`src/rtl/sha_arb_pkg.sv`:
```
// Shared types and widths for the sha256 requester arbiter.
package sha_arb_pkg;

  localparam int unsigned SHA256_LEN_W = 61;
  localparam int unsigned SHA256_W     = 256;
  localparam int unsigned TID_W        = 32;

  typedef enum logic [0:0] {
    IDLE,
    STREAM
  } arb_state_t;

endpackage

```
`src/rtl/sha_tag_fifo.sv`:
```
// In-order tag FIFO with first-word fall-through head; records which requester owns each
// message in flight so core results can be routed back.
module sha_tag_fifo #(
  parameter int unsigned W     = 2,
  parameter int unsigned DEPTH = 4
) (
  input  logic         clk,
  input  logic         rst,
  input  logic         push,
  input  logic [W-1:0] din,
  input  logic         pop,
  output logic [W-1:0] dout,
  output logic         full,
  output logic         empty
);

  localparam int unsigned AW = $clog2(DEPTH);

  logic [AW:0]  wr_q, rd_q;
  logic [W-1:0] mem_q [DEPTH];
  logic         do_push, do_pop;

  // Extra pointer bit distinguishes full from empty.
  assign empty   = (wr_q == rd_q);
  assign full    = (wr_q[AW] != rd_q[AW]) && (wr_q[AW-1:0] == rd_q[AW-1:0]);
  assign do_pop  = pop & ~empty;
  assign do_push = push & (~full | do_pop);
  assign dout    = mem_q[rd_q[AW-1:0]];

  always_ff @(posedge clk or posedge rst) begin
    if (rst) begin
      wr_q <= '0;
      rd_q <= '0;
    end else begin
      if (do_push) wr_q <= wr_q + 1'b1;
      if (do_pop)  rd_q <= rd_q + 1'b1;
    end
  end

  always_ff @(posedge clk) begin
    if (do_push) mem_q[wr_q[AW-1:0]] <= din;
  end

endmodule

```
`src/rtl/sha256_arbiter.sv`:
```
// Round-robin, message-granular sharing of one sha256 core between N byte-stream
// requesters, with in-order routing of core results back to their requester.
module sha256_arbiter
  import sha_arb_pkg::*;
#(
  parameter int unsigned N     = 4,
  parameter int unsigned DEPTH = 4
) (
  input  logic                    clk,
  input  logic                    rst,
  input  logic [N-1:0]            s_tvalid,
  output logic [N-1:0]            s_tready,
  input  logic [N-1:0]            s_tlast,
  input  logic [N*TID_W-1:0]      s_tid,
  input  logic [N*8-1:0]          s_tdata,
  output logic                    m_tvalid,
  input  logic                    m_tready,
  output logic                    m_tlast,
  output logic [TID_W-1:0]        m_tid,
  output logic [7:0]              m_tdata,
  input  logic                    c_ovalid,
  input  logic [TID_W-1:0]        c_oid,
  input  logic [SHA256_LEN_W-1:0] c_olen,
  input  logic [SHA256_W-1:0]     c_osha,
  output logic [N-1:0]            r_ovalid,
  output logic [TID_W-1:0]        r_oid,
  output logic [SHA256_LEN_W-1:0] r_olen,
  output logic [SHA256_W-1:0]     r_osha,
  output logic                    err_orphan
);

  localparam int unsigned IW = $clog2(N);

  arb_state_t    state_q, state_d;
  logic [IW-1:0] grant_q, grant_d;
  logic [IW-1:0] ptr_q, ptr_d;
  logic [IW-1:0] pick, head;
  logic          fifo_push, fifo_pop, fifo_full, fifo_empty;

  // First valid requester at or after base, wrapping modulo N.
  function automatic logic [IW-1:0] rr_pick(input logic [N-1:0] req, input logic [IW-1:0] base);
    logic [IW-1:0] sel;
    int unsigned   idx;
    sel = base;
    for (int i = N - 1; i >= 0; i--) begin
      idx = (int'(base) + i) % N;
      if (req[idx]) sel = IW'(idx);
    end
    return sel;
  endfunction

  assign pick     = rr_pick(s_tvalid, ptr_q);
  assign fifo_pop = c_ovalid & ~fifo_empty;

  always_comb begin
    state_d   = state_q;
    grant_d   = grant_q;
    ptr_d     = ptr_q;
    fifo_push = 1'b0;
    m_tvalid  = 1'b0;
    m_tlast   = 1'b0;
    m_tid     = '0;
    m_tdata   = '0;
    s_tready  = '0;
    case (state_q)
      IDLE: begin
        // A same-cycle pop frees a slot, so a full FIFO does not block the grant then.
        if (|s_tvalid && (!fifo_full || fifo_pop)) begin
          state_d   = STREAM;
          grant_d   = pick;
          fifo_push = 1'b1;
        end
      end
      STREAM: begin
        m_tvalid          = s_tvalid[grant_q];
        m_tlast           = s_tlast[grant_q];
        m_tid             = s_tid[int'(grant_q)*TID_W +: TID_W];
        m_tdata           = s_tdata[int'(grant_q)*8 +: 8];
        s_tready[grant_q] = m_tready;
        if (s_tvalid[grant_q] && m_tready && s_tlast[grant_q]) begin
          state_d = IDLE;
          ptr_d   = (grant_q == IW'(N - 1)) ? '0 : grant_q + 1'b1;
        end
      end
      default: state_d = IDLE;
    endcase
  end

  always_ff @(posedge clk or posedge rst) begin
    if (rst) begin
      state_q <= IDLE;
      grant_q <= '0;
      ptr_q   <= '0;
    end else begin
      state_q <= state_d;
      grant_q <= grant_d;
      ptr_q   <= ptr_d;
    end
  end

  always_ff @(posedge clk or posedge rst) begin
    if (rst) begin
      r_ovalid   <= '0;
      r_oid      <= '0;
      r_olen     <= '0;
      r_osha     <= '0;
      err_orphan <= 1'b0;
    end else begin
      r_ovalid <= '0;
      if (fifo_pop) begin
        r_ovalid[head] <= 1'b1;
        r_oid          <= c_oid;
        r_olen         <= c_olen;
        r_osha         <= c_osha;
      end
      if (c_ovalid && fifo_empty) err_orphan <= 1'b1;
    end
  end

  sha_tag_fifo #(
    .W     (IW),
    .DEPTH (DEPTH)
  ) u_tag_fifo (
    .clk   (clk),
    .rst   (rst),
    .push  (fifo_push),
    .din   (grant_d),
    .pop   (fifo_pop),
    .dout  (head),
    .full  (fifo_full),
    .empty (fifo_empty)
  );

endmodule

```
`config.mk`:
```
export PLATFORM = asap7
export DESIGN_NAME = sha256_arbiter
export DESIGN_NICKNAME = d
export VERILOG_FILES = /design/src/rtl/sha_arb_pkg.sv /design/src/rtl/sha_tag_fifo.sv /design/src/rtl/sha256_arbiter.sv
export SDC_FILE = /design/constraint.sdc
export NUM_CORES = 1
export LEC_CHECK = 0
export BUFFER_PORTS_ARGS = -buffer_cell BUFx4_ASAP7_75t_R
export CORE_AREA = 1.2 1.2 30.1 30.3
export CORNER = WC
export CTS_BUF_LIST = BUFx4_ASAP7_75t_R BUFx8_ASAP7_75t_R
export DETAILED_ROUTE_END_ITERATION = 10
export DIE_AREA = 0 0 31.3 31.5
export REMOVE_ABC_BUFFERS = 1
export SYNTH_ARGS = -nofsm -noshare
export SYNTH_HDL_FRONTEND = slang
export SYNTH_SLANG_ARGS = --single-unit
```
`constraint.sdc`:
```
# times in ps, capacitances in fF
create_clock -name clk -period 4570 [get_ports clk]
set_clock_uncertainty 15 [all_clocks]
set_input_delay 228.5 -clock clk [delete_from_list [all_inputs] [get_ports clk]]
set_output_delay 228.5 -clock clk [all_outputs]
set_load 2 [all_outputs]
```
==> run metrics <==
outcome=complete, no violations; setup bufs post-CTS=0; # rows=107; Die Y=31.5 µm; WL final=9960 µm; max_cap viols=0; pwr dens=1330 nW/µm²; WHS=between 60 and 70 ps; Ys Warns=1; Hold WC Path Type=reg -> reg; largest net degree at the start of global routing=107; Setup TNS Final=0 ps; 1st-iter DRT viols=about 560; Num CTS Buffers=47; max-slew violation count=0; # hold bufs at CTS=0; drt first pass iters=4; Seq cells post-synth=373; crit path DAT=758 ps; Post-Synthesis Mean Instance Area=0.138 µm²; Seq/Total Area, Yosys=51.6%; Static Leak=~4.1 µW; relative slew slack=10.2%; Area growth syn-to-layout=42.8%; Req. time, crit path=4327 ps; hpwl dp=7670 µm; crit-path max FO=93; Startpoint Class=flip-flop; vias=about 23000; H-tree levels=2; Tmin final=1001 ps; DRT antenna net count=0; Cell variety after synth=29; later-pin clock latency in the skew report=~120 ps; Post-synth ARST share=97.9%; Sw Pwr=around 180 µW; Setup WS pre-CTS=3704 ps; final hold violation count=0; Flop pwr share=28.8%; Worst Tran Pin Value=around 290 ps; # diodes=0; vias in the first global route=21300; port bufs=920; mapped cell area=273 µm²; switching part of the total power=34.2%; DR vias/cell=6.78; top cells by area, synth=DFFASRHQNx1 (51%), AO21x1 (14%), OA21x2 (13%); routed length per placed instance=2.89 µm; share of cells above drive strength 1=49.3%; Int Pwr=338 µW; endpoint type of the worst setup path=output pin; Root Buffer=BUFx8; hold path depth=1; Final period util=21.9%; Inst Count DP=3361; Final Wtd Congestion=0.686; first-pass GRT wire length=14000 µm; core area=833 µm²; cell taking the most area after synthesis=DFFASRHQNx1; RSZ-0062 raised after global routing=no; top-area cell type share of the netlist area=50.7%; Clock Power Share=13.1%; Register-to-Register Path Depth=7; fin nets=approximately 3700; Total Power=slightly above 500 µW; Remaining Overflow, GRT=0; CTS tree=built; drt drc=0; commonest register cell after synthesis=DFFASRHQNx1; WS Path Type=reg -> out; combinational power share=58.1%; Synth Instances=1981; post-cts resize count=0; IO Count=slightly above 900; count of non-filler cells in the finished layout=3444; Final Worst Setup Slack=3569 ps; clk slew on worst S/H paths=21 ps; CTS max path bufs=3; Global Route Usage Sum=11.6%; Max Clk Rate=999 MHz; Max VDD drop=0.000519 V; Die W=between 30 and 40 µm; Starting Density=32.7%; Num Clock Sinks=373; Final setup viols=0; die area=986 µm²
logic make-up (layout without fill, tap and decap cells):
logic type | Yosys count | in the layout | synth area share [%]
flops | 373 | 373 | 51.6
compound gates | 851 | 851 | 29.8
buf+inv | 570 | 1401 | 12.2
xor+xnor | 10 | 10 | 0.599
simple gates | 176 | 176 | 5.80
other cells | 1 | 365 | 0.0160
final timing paths:
path / startpoint / end / slack, ps
max: grant_q[0] / m_tid[2] / 3569
min: err_orphan / err_orphan / 66
max reg2reg: u_tag_fifo.rd_q[1] / r_osha[24] / 3721
min reg2reg: err_orphan / err_orphan / 66
max in group asynchronous: rst / r_osha[33] / 3876
min in group asynchronous: rst / r_osha[96] / 135
worst max-delay path, cell delays in order, from the launching register on:
cell and delay [ps]:
DFFASRHQNx1 80, BUFx5 92, INVx3 119, BUFx2 119, AO21x1 57, OR2x2 35
OA211x2 54, BUFx4 46
placed cells by master, fill, tap and decap left out, types with 5 or more instances in the layout:
| cell | instances |
|---|---|
| BUFx8 | 62 |
| INVx1 | 375 |
| OR4x1 | 8 |
| OA211x2 | 45 |
| OA21x2 | 357 |
| BUFx6f | 7 |
| OR3x1 | 5 |
| NOR2x1 | 10 |
| BUFx4 | 933 |
| NAND2x1 | 12 |
| BUFx5 | 7 |
| OR2x2 | 43 |
| AND3x1 | 8 |
| DFFASRHQNx1 | 365 |
| AO21x1 | 443 |
| TIEHIx1 | 365 |
| DFFHQNx1 | 8 |
| AND2x2 | 85 |
stage by stage:
stage,util [%],area [µm²]
after floorplan,-,272
after global placement,45.1,376
after detailed placement,45.1,376
after CTS,46.7,389
after global routing,46.7,389
final,46.7,389
registers in the layout, summed over array words and instances (netlist names):
name and count:
u_tag_fifo.wr_q 3, r_osha 256, ptr_q 2, err_orphan 1, u_tag_fifo.mem_q 8, r_oid 32, state_q 1, r_ovalid 4
u_tag_fifo.rd_q 3, r_olen 61, grant_q 2
cell type report:
type / count / area [µm²]
repair buffers: 941 / 96.7
fillers: 4289 / 444
tie cells: 365 / 16.0
multi-input cells: 1037 / 98.7
well taps: 268 / 7.81
clock inverters: 6 / 0.437
flip-flops and latches: 373 / 141
clock buffers: 76 / 12.3
inverters: 378 / 16.6
synth_stat cells, types with 2 or more instances:
cell         count
XNOR2x2          4
OR2x2           43
AND4x1           3
DFFHQNx1         8
XOR2x1           2
OAI21x1          3
BUFx3            7
NOR2x1          10
AND2x2          85
AND3x1           8
BUFx2          154
XOR2x2           4
OR4x1            8
OA21x2         357
BUFx12f          8
NAND2x1         12
BUFx6f           3
AO21x1         443
OA211x2         45
DFFASRHQNx1    365
OR3x1            5
BUFx4f          20
INVx1          378
layer usage:
layer	wire [µm]	vias up	GRT usage (%)	share of wire [%]
M1	-	8292	-	-
M2	3050	12500	22.2	31
M3	4240	2004	21.3	43
M4	1810	582	8.77	18
M5	861	12	5.72	8.6
M6	0	0	0	0
M7	0	-	0	0
power groups by stage:
stage,Clock (µW),Combinational (µW),Sequential (µW)
after floorplan,0,194,155
after global placement,0,299,152
after detailed placement,0,301,152
after CTS,68.7,302,150
after global routing,71.5,315,152
final,68.0,302,150
Note: power is estimated with default switching activity, not from simulation.
